==> src/rtl/oam_dma_if.sv <==
// Signal bundle joining the OAM DMA engine to the FF46 register decoder,
// the source memory and the PPU OAM write port.
interface oam_dma_if;
    logic        reg_write;
    logic [7:0]  reg_d_wr;
    logic [7:0]  reg_d_rd;
    logic        active;
    logic [15:0] src_addr;
    logic [7:0]  src_d_rd;
    logic [7:0]  oam_addr;
    logic        oam_write;
    logic [7:0]  oam_d_wr;
    logic        done;

    // The DMA engine is the slave of the register decoder and the master of memory traffic.
    modport slave (
        input  reg_write, reg_d_wr, src_d_rd,
        output reg_d_rd, active, src_addr, oam_addr, oam_write, oam_d_wr, done
    );

    modport master (
        output reg_write, reg_d_wr, src_d_rd,
        input  reg_d_rd, active, src_addr, oam_addr, oam_write, oam_d_wr, done
    );
endinterface

==> src/rtl/oam_dma.sv <==
// OAM DMA engine behind FF46: copies LEN bytes from page {FF46,8'h00}
// into PPU OAM through a one-stage read pipeline (synchronous source memory).
module oam_dma #(
    parameter int LEN         = 160,
    parameter int START_DELAY = 1
) (
    input  logic     clk,
    input  logic     rst,
    oam_dma_if.slave bus
);
    typedef enum logic [1:0] {IDLE, DELAY, XFER, DRAIN} state_e;

    localparam int              CW         = (START_DELAY > 1) ? $clog2(START_DELAY) : 1;
    localparam logic [CW-1:0]   DELAY_INIT = (START_DELAY > 0) ? CW'(START_DELAY - 1) : '0;
    localparam logic [7:0]      LAST_IDX   = 8'(LEN - 1);

    state_e         state_q;
    logic [7:0]     reg_q;
    logic           active_q;
    logic           done_q;
    logic [CW-1:0]  cnt_q;
    logic [7:0]     idx_q;
    logic [7:0]     pipe_idx_q;
    logic           valid_q;
    logic [15:0]    src_addr_q;
    logic [7:0]     wr_page;
    logic [7:0]     cur_page;

    // Pages E0..FF are echo RAM and alias onto C0..DF.
    function automatic logic [7:0] fold_page(input logic [7:0] page);
        return (page >= 8'hE0) ? page - 8'h20 : page;
    endfunction

    assign wr_page  = fold_page(bus.reg_d_wr);
    assign cur_page = fold_page(reg_q);

    // NOTE: every register below is updated with <= so all of them see pre-edge values.
    always_ff @(posedge clk) begin
        if (rst) begin
            state_q    <= IDLE;
            reg_q      <= 8'hFF;
            active_q   <= 1'b0;
            done_q     <= 1'b0;
            cnt_q      <= '0;
            idx_q      <= '0;
            pipe_idx_q <= '0;
            valid_q    <= 1'b0;
            src_addr_q <= '0;
        end else begin
            done_q <= 1'b0;
            if (bus.reg_write) begin
                // A write always restarts from index 0; any byte still in flight is dropped.
                reg_q    <= bus.reg_d_wr;
                idx_q    <= '0;
                valid_q  <= 1'b0;
                active_q <= 1'b1;
                if (START_DELAY == 0) begin
                    state_q    <= XFER;
                    src_addr_q <= {wr_page, 8'h00};
                end else begin
                    state_q <= DELAY;
                    cnt_q   <= DELAY_INIT;
                end
            end else begin
                case (state_q)
                    IDLE: begin
                        valid_q <= 1'b0;
                    end
                    DELAY: begin
                        if (cnt_q == '0) begin
                            state_q    <= XFER;
                            idx_q      <= '0;
                            src_addr_q <= {cur_page, 8'h00};
                        end else begin
                            cnt_q <= cnt_q - CW'(1);
                        end
                    end
                    XFER: begin
                        valid_q    <= 1'b1;
                        pipe_idx_q <= idx_q;
                        idx_q      <= idx_q + 8'd1;
                        if (idx_q == LAST_IDX) begin
                            state_q <= DRAIN;
                        end else begin
                            src_addr_q[7:0] <= idx_q + 8'd1;
                        end
                    end
                    DRAIN: begin
                        state_q  <= IDLE;
                        valid_q  <= 1'b0;
                        active_q <= 1'b0;
                        done_q   <= 1'b1;
                    end
                    default: state_q <= IDLE;
                endcase
            end
        end
    end

    // The write strobe is masked by rst so an abandoned transfer never lands a byte.
    assign bus.oam_write = valid_q & ~rst;
    assign bus.oam_addr  = pipe_idx_q;
    assign bus.oam_d_wr  = bus.oam_write ? bus.src_d_rd : 8'h00;
    assign bus.reg_d_rd  = reg_q;
    assign bus.active    = active_q;
    assign bus.src_addr  = src_addr_q;
    assign bus.done      = done_q;
endmodule

==> src/flat_wrapper.sv <==
// flat-port wrapper written by rule: the top's interface ports become plain ports
module oam_dma_flat 
#(
    parameter int LEN         = 160,
    parameter int START_DELAY = 1
)
  (clk, rst, bus_reg_write, bus_reg_d_wr, bus_src_d_rd, bus_reg_d_rd, bus_active, bus_src_addr, bus_oam_addr, bus_oam_write, bus_oam_d_wr, bus_done);
  oam_dma_if bus_i ();
  input  logic clk;
  input  logic rst;
  input wire logic [$bits(bus_i.reg_write)-1:0] bus_reg_write;
  input wire logic [$bits(bus_i.reg_d_wr)-1:0] bus_reg_d_wr;
  input wire logic [$bits(bus_i.src_d_rd)-1:0] bus_src_d_rd;
  output wire logic [$bits(bus_i.reg_d_rd)-1:0] bus_reg_d_rd;
  output wire logic [$bits(bus_i.active)-1:0] bus_active;
  output wire logic [$bits(bus_i.src_addr)-1:0] bus_src_addr;
  output wire logic [$bits(bus_i.oam_addr)-1:0] bus_oam_addr;
  output wire logic [$bits(bus_i.oam_write)-1:0] bus_oam_write;
  output wire logic [$bits(bus_i.oam_d_wr)-1:0] bus_oam_d_wr;
  output wire logic [$bits(bus_i.done)-1:0] bus_done;
  assign bus_i.reg_write = bus_reg_write;
  assign bus_i.reg_d_wr = bus_reg_d_wr;
  assign bus_i.src_d_rd = bus_src_d_rd;
  assign bus_reg_d_rd = bus_i.reg_d_rd;
  assign bus_active = bus_i.active;
  assign bus_src_addr = bus_i.src_addr;
  assign bus_oam_addr = bus_i.oam_addr;
  assign bus_oam_write = bus_i.oam_write;
  assign bus_oam_d_wr = bus_i.oam_d_wr;
  assign bus_done = bus_i.done;
  oam_dma #(.LEN(LEN), .START_DELAY(START_DELAY)) u_core (.clk(clk), .rst(rst), .bus(bus_i));
endmodule
==> config.mk <==
export PLATFORM = ihp-sg13g2
export DESIGN_NAME = oam_dma_flat
export DESIGN_NICKNAME = d
export VERILOG_FILES = /design/src/rtl/oam_dma_if.sv /design/src/rtl/oam_dma.sv /design/src/flat_wrapper.sv
export SDC_FILE = /design/constraint.sdc
export NUM_CORES = 1
export LEC_CHECK = 0
export BUFFER_PORTS_ARGS = -buffer_cell sg13g2_buf_4
export CAP_MARGIN = 20
export CORE_UTILIZATION = 30
export DETAILED_ROUTE_END_ITERATION = 8
export PLACE_DENSITY = 0.61
export SLEW_MARGIN = 20
export SYNTH_ARGS = -nofsm -noshare
export SYNTH_HDL_FRONTEND = slang
export SYNTH_SLANG_ARGS = --single-unit
==> constraint.sdc <==
create_clock -name clk -period 2.7 [get_ports clk]
set_input_delay 0 -clock clk [delete_from_list [all_inputs] [get_ports clk]]
set_output_delay 0 -clock clk [all_outputs]
set_load 0.1 [all_outputs]
# Yosys cells after proc, flatten, opt, wreduce, memory -nomap -nowiden
# Index checks and enable logic that the tools add are counted.
# op_classes
addsub	3
magnitude_cmp	1
eq_ne	9
mux	16
n_bitwise	4
reduce_logical	14
# ops
operator	n
8-bit two-way mux	5
8-bit one-hot mux with 2 select lines	2
3-bit AND reduction	3
8-bit by 1-bit adder with 8-bit output (second input constant)	1
8-bit == test (second input constant)	1
8-bit >= comparator (second input constant)	1
8-bit by 6-bit subtractor with 8-bit output (second input constant)	1
2-bit one-hot mux with 3 select lines	1
2-bit nonzero test	3
1-bit two-way mux	5
2-bit == test (second input constant)	2
2-bit two-way mux	2
2-bit inequality test (second input constant)	2
2-bit AND reduction	2
4-bit AND reduction	1
4-bit nonzero test	1
2-bit OR reduction	2
3-bit by 2-bit inequality test with 1-bit output (second input constant)	1
3-bit inequality test (second input constant)	1
1-bit inverter	3
3-bit nonzero test	1
2-bit by 1-bit == test with 1-bit output (second input constant)	1
2-bit zero test	1
2-bit by 1-bit inequality test with 1-bit output (second input constant)	1
other kinds (3)	3
# totals
regBits	46
out_inout_bits	43
elab_cells	58

# Depth between registers and ports, before layout
# Gate-level depths: netlist (run 1).
# logic_depth
ltp_word	4
mapped_depth	6
mapped_depth_nobuf	4

# Worst setup path after synthesis (run 1)
# No wires, ideal clock.
# synth_path
path_kind	register to output
from	register u_core.valid_q
to	output port bus_oam_d_wr[0]
arrival_ps	1456
t_required_ps	2700
slack_ps	1244
stages_incl_launch_ff	3
path_cell_list	dfrbpq_1 nor2b_1 and2_1
# synth_between
elab_chain_cells	2
# synth_lines
item	line	rtl
from (decl)	oam_dma.sv:24	logic valid_q;
from (signal assigned)	oam_dma.sv:47	valid_q <= 1'b0;
from (signal assigned)	oam_dma.sv:55	valid_q <= 1'b0;
from (signal assigned)	oam_dma.sv:67	valid_q <= 1'b0;
1-bit AND	oam_dma.sv:101	assign bus.oam_write = valid_q & ~rst;
via bus_oam_write	flat_wrapper.sv:18	output wire logic [$bits(bus_i.oam_write)-1:0] bus_oam_write;
8-bit two-way mux	oam_dma.sv:103	assign bus.oam_d_wr = bus.oam_write ? bus.src_d_rd : 8'h00;
to (decl)	flat_wrapper.sv:19	output wire logic [$bits(bus_i.oam_d_wr)-1:0] bus_oam_d_wr;
# The timed path passes the listed nets, and every way through them passes these cells.

# Worst setup path in the final report (run 1)
# layout_path
from	register u_core.idx_q[2]
to	register u_core.src_addr_q[6] (netlist: u_core.bus.src_addr[6])
# layout_between
elab_chain_cells	3
# layout_lines
item	line	rtl
from (decl)	oam_dma.sv:22	logic [7:0] idx_q;
from (signal assigned)	oam_dma.sv:81	idx_q <= idx_q + 8'd1;
8-bit by 1-bit adder with 8-bit output / 8-bit == test (equally long branches)	oam_dma.sv:85, oam_dma.sv:82	
8-bit two-way mux / 2-bit inequality test (equally long branches)	-	
8-bit one-hot mux with 2 select lines / 4-bit AND reduction (equally long branches)	-	
to (signal assigned)	oam_dma.sv:59	src_addr_q <= {wr_page, 8'h00};
to (signal assigned)	oam_dma.sv:73	src_addr_q <= {cur_page, 8'h00};
to (signal assigned)	oam_dma.sv:85	src_addr_q[7:0] <= idx_q + 8'd1;
to (decl)	oam_dma.sv:25	logic [15:0] src_addr_q;
# Parallel ways exist; a longest one is shown, timed or not. The select of a mux whose other input is x is not followed.
# A chain may end at the register's enable or synchronous reset.

==> reports/qor.yml, run 1 <==
setup_path:
  crit_required_ns: 2.81
  crit_slowest_cell: "nor4_2"
  critPathMaxFanout: 8
  r2r-start: "u_core.idx_q[2]$_SDFFE_PP0P_"
  r2r-end: "u_core.bus.src_addr[6]$_SDFFE_PP0P_"
  cp_cell_sequence: "nand3_1, nor4_2, buf_1, or4_2, o21ai_1"
  crit_family: "simple AND/OR/NAND/NOR gates"
  arrival_ns: 1.52
  slowest_delay_ns: 0.36
  crit_path_end_kind: "register"
  r2r_cells: 5
  crit_path_start_kind: "register"
  reg2reg_setup_slack_ns: 1.29
  cp_num_buf_inv: 1
  worstSetupPathType: "reg -> reg"
detailed_routing:
  drt_wl_total_um: 8530
  drtIter0Drc: 113
  post_drt_wl_per_cell_um: 22.8
  dr_total_vias: 2014
  drc: 0
  drtPass1Iterations: 4
  vias_per_cell: 5.39
  final_antenna_net_count: 0
finish:
  multiInputGateArea_um2: 1790
  syn_to_final_growth_pct: 30.3
  instances_no_fill: 374
  regArea_um2: 2200
  fin_nets: 392
  antenna-diode-count: 0
  drive_gt1_share_pct: 21.4
  nFillCells: 880
pwr:
  leakagePower_nw: 553
  p_int_w: 0.00108
  power.density_nw_per_um2: 235
  p_comb_share_pct: 9.9
  p_sw_w: 0.000236
  ir_drop_uv: 3830
  p_seq_share_pct: 69.4
  p_clk_share_pct: 20.7
  swShare_pct: 18.0
timing:
  fin_skew_ns: 0.00545
  max_freq_mhz: 711
  tightest_slew_ns: 0.332
  finalHoldViolCount: 0
  grt_setup_unrepaired: "no"
  fin_crit_sh_pct: 52.1
  setup_slack_ns: 1.29
  drv_fanout: 0
  setup_viol: 0
  slew_viol_final: 0
  maxSlewHeadroom_pct: 86.8
  fin_tns_setup_ns: 0
  layout_min_cycle_time_ns: 1.41
clock_network:
  cts_setup_buffers: 0
  ctsRootBufferMaster: "buf_4"
  hold_buffers: 3
  cts_made_buffers: 9
  post_cts_resized: 0
  tritoncts: "done"
  cts_buffer_depth: 2
  insertion_delay_ns: 0.23
  clk_pin_slew_ns: 0.05
  numClockSinks: 45
  clock_tree.htree_level_count: 3
global_routing:
  grtUsageTotal_pct: 5.02
  grt_pass1_wl_um: 13600
  antenna_found_initial: 0
  grt_pass1_vias: 2082
  grt_max_degree: 9
  gr-total-overflow: 0
floorplanning:
  io_pins: 62
  dieArea_um2: 23900
  die_h_um: 154
  start_util_pct: 30.7
  core_um2: 13900
  rows: 31
  die-width_um: 154
  tap_cells: 0
job:
  maxCapViolCount: 0
placed_design:
  hpwl_um: 6870
  place.gp.congestion: 0.463
  post-place-ws_ns: 1.33
  dp_cells: 359
  port_buffers: 61
synthesis:
  ys_ff_latch: 45
  synth_compound_area_share_pct: 11.3
  synth_comb_area_leader: "simple AND/OR/NAND/NOR gates"
  synthMuxAreaShare_pct: 4.24
  syn_avg_cell_area_um2: 16.6
  synthTopCellsByArea: "dfrbpq_1 52%, a21oi_1 6.4%, nand2_1 5.9%"
  synth.distinct_cells: 32
  synth-xor-area-share_pct: 2.03
  seq_area_frac_synth_pct: 51.5
  post-synth-top-area-cell: "dfrbpq_1"
  mappedNetlistArea_um2: 4280
  synth_cells: 258
  synthFlopType: "dfrbpq_1"
  synthSimpleGateAreaFrac_pct: 24.2
  synth_top_area_share_pct: 51.5
  synth_most_common_cell: "dfrbpq_1"
  yosysWarnings: 1
  synthTopCellsByCount: "45 x dfrbpq_1, 35 x nand2_1, 30 x a21oi_1, 18 x o21ai_1, 16 x buf_1"
min_path:
  min_path_type: "in -> reg"
  hold_depth: 3
  min-delay-start: "bus_reg_d_wr[4]"
  holdPathEnd: "u_core.bus.reg_d_rd[4]$_SDFFE_PP1P_"
outcome:
  status: "finished clean"
state kept, by name (all words and copies together), names as in the netlist:
| signal | cells |
|---|---|
| u_core.bus.src_addr | 16 |
| u_core.bus.oam_addr | 8 |
| u_core.bus.reg_d_rd | 8 |
| u_core.idx_q | 8 |
| u_core.state_q | 2 |
| u_core.bus.active | 1 |
| u_core.bus.done | 1 |
| u_core.valid_q | 1 |
cell type report:
cell class              count  share of cell area (%)
tie cells                  45                    5.86
inverters                   4                   0.390
clock buffers               9                    2.34
flip-flops and latches     45                    39.5
clock inverters             3                   0.293
multi-input cells         183                    32.1
repair buffers             85                    19.5
cells by family (layout without fill, tap and decap cells):
group / Yosys count / in the layout
muxes: 10 / 10
xor gates and xnor gates: 6 / 6
AOI/OAI and AO/OA: 52 / 52
other: 1 / 45
DFF: 45 / 45
and+or+nand+nor: 115 / 115
buffers and inverters: 29 / 101
power groups by stage:
stage | clock, W | sequential [W] | combinational (W)
3_3_place_gp | 0 | 0.000923 | 0.000126
5_1_grt | 0.000312 | 0.000911 | 0.000139
2_1_floorplan | 0 | 0.000946 | 0.0000654
4_1_cts | 0.000283 | 0.000911 | 0.000130
6_report | 0.000272 | 0.000912 | 0.000130
3_5_place_dp | 0 | 0.000923 | 0.000127
worst reg2reg max path, stage by stage (launching register included):
cell and delay (ns):
dfrbpq_1 0.26, nand3_1 0.25, nor4_2 0.36, buf_1 0.22, or4_2 0.13, o21ai_1 0.06
stage by stage:
stage / utilization (%) / instance area (µm²) / power (W) / hold slack [ns]
CTS: 40.0 / 5580 / 0.00132 / 0.0192
detailed placement: 38.6 / 5380 / 0.00105 / 0.165
floorplan: - / 4600 / 0.00101 / 0.134
global placement: 38.6 / 5380 / 0.00105 / 0.158
finish: 40.0 / 5580 / 0.00131 / 0.0298
global route: 40.0 / 5580 / 0.00136 / 0.00681
metal layers:
layer | wire [µm] | vias to the layer above | GRT usage, %
Metal1 | - | 1090 | -
Metal2 | 4430 | 885 | 13.0
Metal3 | 3880 | 39 | 7.72
Metal4 | 220 | 0 | 0
Metal5 | 0 | - | 0
worst max path at each step:
stage                                       from                                   to  slack [ns]  cells after the start
finish              u_core.idx_q[2]$_SDFFE_PP0P_  u_core.bus.src_addr[6]$_SDFFE_PP0P_        1.29                      5
floorplan            u_core.valid_q$_SDFFE_PP0P_                      bus_oam_d_wr[0]        1.24                      2
global route        u_core.idx_q[2]$_SDFFE_PP0P_  u_core.bus.src_addr[6]$_SDFFE_PP0P_        1.17                      5
global placement    u_core.idx_q[2]$_SDFFE_PP0P_  u_core.bus.src_addr[6]$_SDFFE_PP0P_        1.39                      5
detailed placement  u_core.idx_q[2]$_SDFFE_PP0P_  u_core.bus.src_addr[6]$_SDFFE_PP0P_        1.33                      5
CTS                 u_core.idx_q[2]$_SDFFE_PP0P_  u_core.bus.src_addr[6]$_SDFFE_PP0P_        1.32                      5
cells in the final DEF (no fill, tap or decap), types with 4 or more instances in the layout:
| master | count |
|---|---|
| buf_4 | 70 |
| dfrbpq_1 | 45 |
| tiehi | 45 |
| nand2_1 | 35 |
| a21oi_1 | 30 |
| buf_1 | 21 |
| o21ai_1 | 18 |
| nor2_1 | 13 |
| and2_1 | 10 |
| mux2_1 | 10 |
| nor2b_1 | 9 |
| or2_1 | 9 |
| nand4_1 | 7 |
| nand2b_1 | 7 |
| inv_1 | 7 |
| nor3_1 | 6 |
| nand3_1 | 5 |
| or4_2 | 4 |
Power figures use the tool's default switching activity.
==> run 2: changes to the inputs <==
Settings changed: PLACE_DENSITY 0.61 to 0.63.
Clock period 2.7 ns to 1.2 ns, I/O delays scaled along.
==> run 2 against run 1 <==
  * Maximum frequency up 30%
  * Critical endpoint is now u_core.bus.src_addr[2]$_SDFFE_PP0P_
  * Highest routed layer unchanged
  * Worst setup slack worse by 1.2 ns
  * Wire length down 1.1%
==> reports/qor.yml, run 2 (synthesized netlist as in run 1, its figures left out) <==
timing:
  drv_fanout: 0  # unchanged
  grt_setup_unrepaired: "no"
  whs_ns: 0.0305  # +0.000772 ns
  slew_viol_final: 0  # unchanged
  setup_viol: 0  # unchanged
  maxSlewHeadroom_pct: 86.8  # about the same
  fin_tns_setup_ns: 0  # unchanged
  tightest_slew_ns: 0.331  # -0.000943 ns
  fin_skew_ns: 0.00956  # +0.00411 ns
  setup_slack_ns: 0.115  # -1.18 ns
  finalHoldViolCount: 0  # unchanged
  layout_min_cycle_time_ns: 1.08  # -0.321 ns
  max_freq_mhz: 922  # +30%
  fin_crit_sh_pct: 90.4  # +38 points
floorplanning:
  io_pins: 62  # unchanged
  rows: 31  # unchanged
  start_util_pct: 30.7  # unchanged
  core_um2: 13900  # unchanged
  die_h_um: 154  # unchanged
  tap_cells: 0  # unchanged
  die-width_um: 154  # unchanged
  dieArea_um2: 23900  # unchanged
finish:
  instances_no_fill: 382  # +2.1%
  drive_gt1_share_pct: 21.2  # -0.19 points
  final_cell_mix: "70 x buf_4, 45 x dfrbpq_1, 45 x tiehi"
  nFillCells: 874  # -0.68%
  regArea_um2: 2200  # unchanged
  antenna-diode-count: 0  # unchanged
  mostFrequentLayoutCell: "buf_4"
  multiInputGateArea_um2: 1790  # +0.20%
  syn_to_final_growth_pct: 31.7
  fin_nets: 400  # +2.0%
  largest_reg_flops: 16  # unchanged
setup_path:
  worstSetupPathType: "reg -> reg"
  r2r-end: "u_core.bus.src_addr[2]$_SDFFE_PP0P_"
  crit_path_start_kind: "register"
  r2r_cells: 5  # unchanged
  r2r-start: "u_core.idx_q[4]$_SDFFE_PP0P_"
  critPathMaxFanout: 6  # -2
  crit_path_end_kind: "register"
  crit_required_ns: 1.30  # -1.51 ns
  cp-startpoint: "u_core.idx_q[4]$_SDFFE_PP0P_"
  arrival_ns: 1.19  # -0.33 ns
  reg2reg_setup_slack_ns: 0.12  # -1.18 ns
clock_network:
  tritoncts: "done"
  clock_tree.htree_level_count: 3  # unchanged
  clk_pin_slew_ns: 0.05  # about the same
  cts_made_buffers: 9  # unchanged
  insertion_delay_ns: 0.23  # about the same
  numClockSinks: 45  # unchanged
  ctsRootBufferMaster: "buf_4"
  cts_buffer_depth: 2  # unchanged
global_routing:
  gr-total-overflow: 0  # unchanged
  antenna_found_initial: 0  # unchanged
  grt_max_degree: 9  # unchanged
  grt_pass1_wl_um: 13300  # -2.0%
  grtUsageTotal_pct: 4.96  # -0.063 points
  grt_pass1_vias: 2063  # -0.91%
outcome:
  status: "finished clean"
placed_design:
  place.gp.congestion: 0.471  # +1.7%
  hpwl_um: 6720  # -2.2%
  post-place-ws_ns: 0.128  # -1.20 ns
  port_buffers: 61  # unchanged
  dp_cells: 367  # +2.2%
pwr:
  power.density_nw_per_um2: 527  # +120%
  leakagePower_nw: 547  # -1.1%
  ir_drop_uv: 4920  # +28%
  p_total_w: 0.00297  # +130%
min_path:
  min_path_type: "in -> reg"
  min-delay-start: "bus_reg_d_wr[4]"
  holdPathEnd: "u_core.bus.reg_d_rd[4]$_SDFFE_PP1P_"
  hold_depth: 3  # unchanged
detailed_routing:
  dr_total_vias: 2016  # +0.099%
  post_drt_wl_per_cell_um: 22.1  # -3.1%
  vias_per_cell: 5.28  # -2.0%
  drt_wl_total_um: 8440  # -1.1%
  drtIter0Drc: 53  # -53%
  drtPass1Iterations: 6  # +2
  final_antenna_net_count: 0  # unchanged
  drc: 0  # unchanged
job:
  maxCapViolCount: 0  # unchanged
## run 2: final cells by class
class / instances / share of cell area [%]
Sequential cell: 45 / 39.1
Clock inverter: 3 / 0.290
Inverter: 4 / 0.386
Clock buffer: 9 / 2.32
Tie cell: 45 / 5.79
Multi-Input combinational cell: 183 / 31.8
Timing Repair Buffer: 93 / 20.3
## run 2: stage by stage
step / util, % / area (µm²)
4_1_cts: 40.3 / 5620
5_1_grt: 40.4 / 5640
6_report: 40.4 / 5640
3_3_place_gp: 39.0 / 5440
2_1_floorplan: - / 4600
3_5_place_dp: 39.0 / 5440
## run 2: worst max path at each step
stage                     depth (start not counted)  slack [ns]                                   to
after floorplan                                   5        0.13  u_core.bus.src_addr[1]$_SDFFE_PP0P_
after global placement                            5        0.14  u_core.bus.src_addr[5]$_SDFFE_PP0P_
after detailed placement                          5        0.13  u_core.bus.src_addr[2]$_SDFFE_PP0P_
after CTS                                         7        0.11                      bus_oam_d_wr[5]
after global routing                              5        0.02  u_core.bus.src_addr[2]$_SDFFE_PP0P_
final                                             5        0.12  u_core.bus.src_addr[2]$_SDFFE_PP0P_
## run 2: layer usage
metal	part of all wire, %	global-route usage (%)	wire, µm
Metal2	55	12.8	4680
Metal3	44	7.63	3690
Metal4	0.76	0	64
Metal5	0	0	0
## run 2: what timing repair did
action | CTS | global route
setup buffers | 0 | 0
hold endpoints to repair | 3 | 1
setup endpoints to repair | 0 | 0
hold buffers | 2 | 1
resized for setup | 0 | 0
## run 2: report_power, final
group          internal [W]  total (W)  switching [W]
combinational      0.000102   0.000293       0.000191
sequential          0.00204    0.00205      0.0000156
clock              0.000283   0.000624       0.000340
total               0.00242    0.00297       0.000546
## run 2: critical path, stage by stage, from the launching register on
cell,delay (ns)
dfrbpq_1,0.26
nand3_1,0.15
nor4_2,0.20
buf_1,0.18
o21ai_1,0.08
a21oi_1,0.08
==> run 3: changes to the inputs <==
Settings changed: CORE_MARGIN from default to 25, MAX_ROUTING_LAYER from default to Metal4, REMOVE_ABC_BUFFERS from default to 1.
==> run 3 against run 2 <==
  * Clock skew is 0.0027 ns lower
  * Die area is 20% higher
  * Via count is 0.50% lower
  * Cell count is 0.79% lower
  * Sequential share of layout area is 0.10 points higher
  * Count of clock-buffer cells in the layout stayed put
==> reports/qor.yml, run 3 (synthesized netlist as in run 1, its figures left out) <==
outcome:
  status: "finished clean"
timing:
  fin_skew_ns: 0.00685  # -0.00270 ns
  maxSlewHeadroom_pct: 87.4  # +0.60 points
  finalHoldViolCount: 0  # unchanged
  grt_setup_unrepaired: "no"
  slew_viol_final: 0  # unchanged
  drv_fanout: 0  # unchanged
  tightest_slew_ns: 0.316  # -0.0151 ns
  setup_viol: 0  # unchanged
  layout_min_cycle_time_ns: 1.09  # +0.00748 ns
  fin_crit_sh_pct: 91.0  # +0.62 points
  max_freq_mhz: 916  # -0.69%
setup_path:
  cp_cell_sequence: "and4_2, nand4_1, mux2_1, o21ai_1"
  critPathMaxFanout: 8  # +2
  r2r-start: "u_core.idx_q[2]$_SDFFE_PP0P_"
  arrival_ns: 1.20  # about the same
  crit_path_end_kind: "register"
  crit_path_start_kind: "register"
  cp_num_buf_inv: 0  # -1
  crit_family: "simple AND/OR/NAND/NOR gates"
  endpoint: "u_core.idx_q[6]$_SDFFE_PP0P_"
  reg2reg_setup_slack_ns: 0.11  # about the same
  r2r_cells: 4  # -1
  cp-startpoint: "u_core.idx_q[2]$_SDFFE_PP0P_"
  worstSetupPathType: "reg -> reg"
  crit_slowest_cell: "and4_2"
  crit_required_ns: 1.30  # about the same
  slowest_delay_ns: 0.29  # +0.03 ns
  worstSetupPathDepth: 4  # -1
  r2r-end: "u_core.idx_q[6]$_SDFFE_PP0P_"
global_routing:
  grt_pass1_wl_um: 14100  # +6.2%
  grtUsageTotal_pct: 6.08  # +1.1 points
  grt_pass1_vias: 2171  # +5.2%
  antenna_found_initial: 0  # unchanged
  grt_max_degree: 9  # unchanged
  gr-total-overflow: 0  # unchanged
placed_design:
  port_buffers: 61  # unchanged
  hpwl_um: 7170  # +6.8%
  place_area_um2: 5410  # -0.50%
  place.gp.congestion: 0.653  # +39%
detailed_routing:
  drtPass1Iterations: 4  # -2
  drt_wl_total_um: 8790  # +4.1%
  wl_metal4_um: 109  # +70%
  wl_metal2_um: 5000  # +6.9%
  top_layer: "Metal4"
  vias_per_cell: 5.29  # +0.29%
  post_drt_wl_per_cell_um: 23.2  # +4.9%
  drc: 0  # unchanged
  drtIter0Drc: 128  # +140%
  dr_total_vias: 2006  # -0.50%
  final_antenna_net_count: 0  # unchanged
  route.metal3.wl_um: 3670  # -0.51%
finish:
  syn_to_final_growth_pct: 31.4
  multiInputGateArea_um2: 1790  # -0.10%
  final_cell_mix: "70 x buf_4, 45 x dfrbpq_1, 45 x tiehi"
  fin_area_um2: 5620  # -0.26%
  mostFrequentLayoutCell: "buf_4"
  final_util_pct: 40.5  # +0.059 points
  regArea_um2: 2200  # unchanged
  antenna-diode-count: 0  # unchanged
  largest_reg_flops: 16  # unchanged
  nFillCells: 901  # +3.1%
  drive_gt1_share_pct: 22.7  # +1.5 points
  fin_nets: 397  # -0.75%
clock_network:
  clock_tree.htree_level_count: 3  # unchanged
  cts_buffer_depth: 2  # unchanged
  tritoncts: "done"
  insertion_delay_ns: 0.24  # about the same
  clk_pin_slew_ns: 0.05  # about the same
  numClockSinks: 45  # unchanged
  cts_made_buffers: 9  # unchanged
  ctsRootBufferMaster: "buf_4"
floorplanning:
  tap_cells: 0  # unchanged
  rows: 31  # unchanged
  core_um2: 13900  # -0.40%
  io_pins: 62  # unchanged
  die_h_um: 169  # +9.7%
  start_util_pct: 30.8  # +0.12 points
  dieArea_um2: 28700  # +20%
  die-width_um: 169  # +9.7%
min_path:
  min_path_type: "in -> reg"
  hold_depth: 3  # unchanged
pwr:
  leakagePower_nw: 540  # -1.4%
  ir_drop_uv: 7610  # +55%
  power.density_nw_per_um2: 527  # about the same
job:
  maxCapViolCount: 0  # unchanged
==> run 3: cell types whose count changed in the layout (fill, tap and decap cells not counted), sizes merged <==
cell and delta:
buf -3
==> run 3: area by class of cell <==
class                   instances  area share, %
flip-flops and latches         45           39.2
multi-input cells             183           31.8
tie cells                      45           5.81
clock inverters                 3          0.290
inverters                       4          0.387
clock buffers                   9           2.32
repair buffers                 90           20.1
==> run 3: worst min path at each step <==
stage                                               end             from  slack [ns]
finish              u_core.bus.reg_d_rd[4]$_SDFFE_PP1P_  bus_reg_d_wr[4]        0.03
global route        u_core.bus.reg_d_rd[4]$_SDFFE_PP1P_  bus_reg_d_wr[4]       0.009
CTS                 u_core.bus.reg_d_rd[5]$_SDFFE_PP1P_    bus_reg_write       0.005
detailed placement  u_core.bus.reg_d_rd[5]$_SDFFE_PP1P_  bus_reg_d_wr[5]        0.22
global placement    u_core.bus.reg_d_rd[5]$_SDFFE_PP1P_  bus_reg_d_wr[5]        0.22
floorplan           u_core.bus.oam_addr[0]$_SDFFE_PP0P_              rst        0.05
==> run 3: where the power goes <==
part / internal (W) / switching [W]
combinational: 0.000104 / 0.000190
clock: 0.000283 / 0.000332
sequential: 0.00204 / 0.0000157
total: 0.00242 / 0.000537
==> run 3: timing repair <==
action / CTS / global route
setup endpoints to repair: 0 / 6
gates resized for setup: 0 / 3
setup buffers: 0 / 1
hold buffers: 2 / 1
endpoints found under the hold margin: 1 / 1
==> run 3: tightest hold or removal path, stage by stage <==
cell and delay (ns):
buf_4 0.06, mux2_1 0.08, or2_1 0.06
==> run 3: through the flow <==
step / setup slack (ns) / power, W / cells / TNS [ns] / hold WS, ns
finish: 0.108 / 0.00296 / 379 / 0 / 0.0271
global route: 0.0191 / 0.00307 / 379 / 0 / 0.00883
CTS: 0.0790 / 0.00299 / 377 / 0 / 0.00464
detailed placement: 0.111 / 0.00237 / 363 / 0 / 0.219
global placement: 0.128 / 0.00236 / 363 / 0 / 0.215
floorplan: -0.256 / 0.00225 / 277 / -2.44 / 0.0527
==> run 3: metal layers <==
metal	GRT usage, %	vias up
Metal1	-	1097
Metal2	11.9	887
Metal3	6.20	22
Metal4	0.0472	0
Metal5	-	-
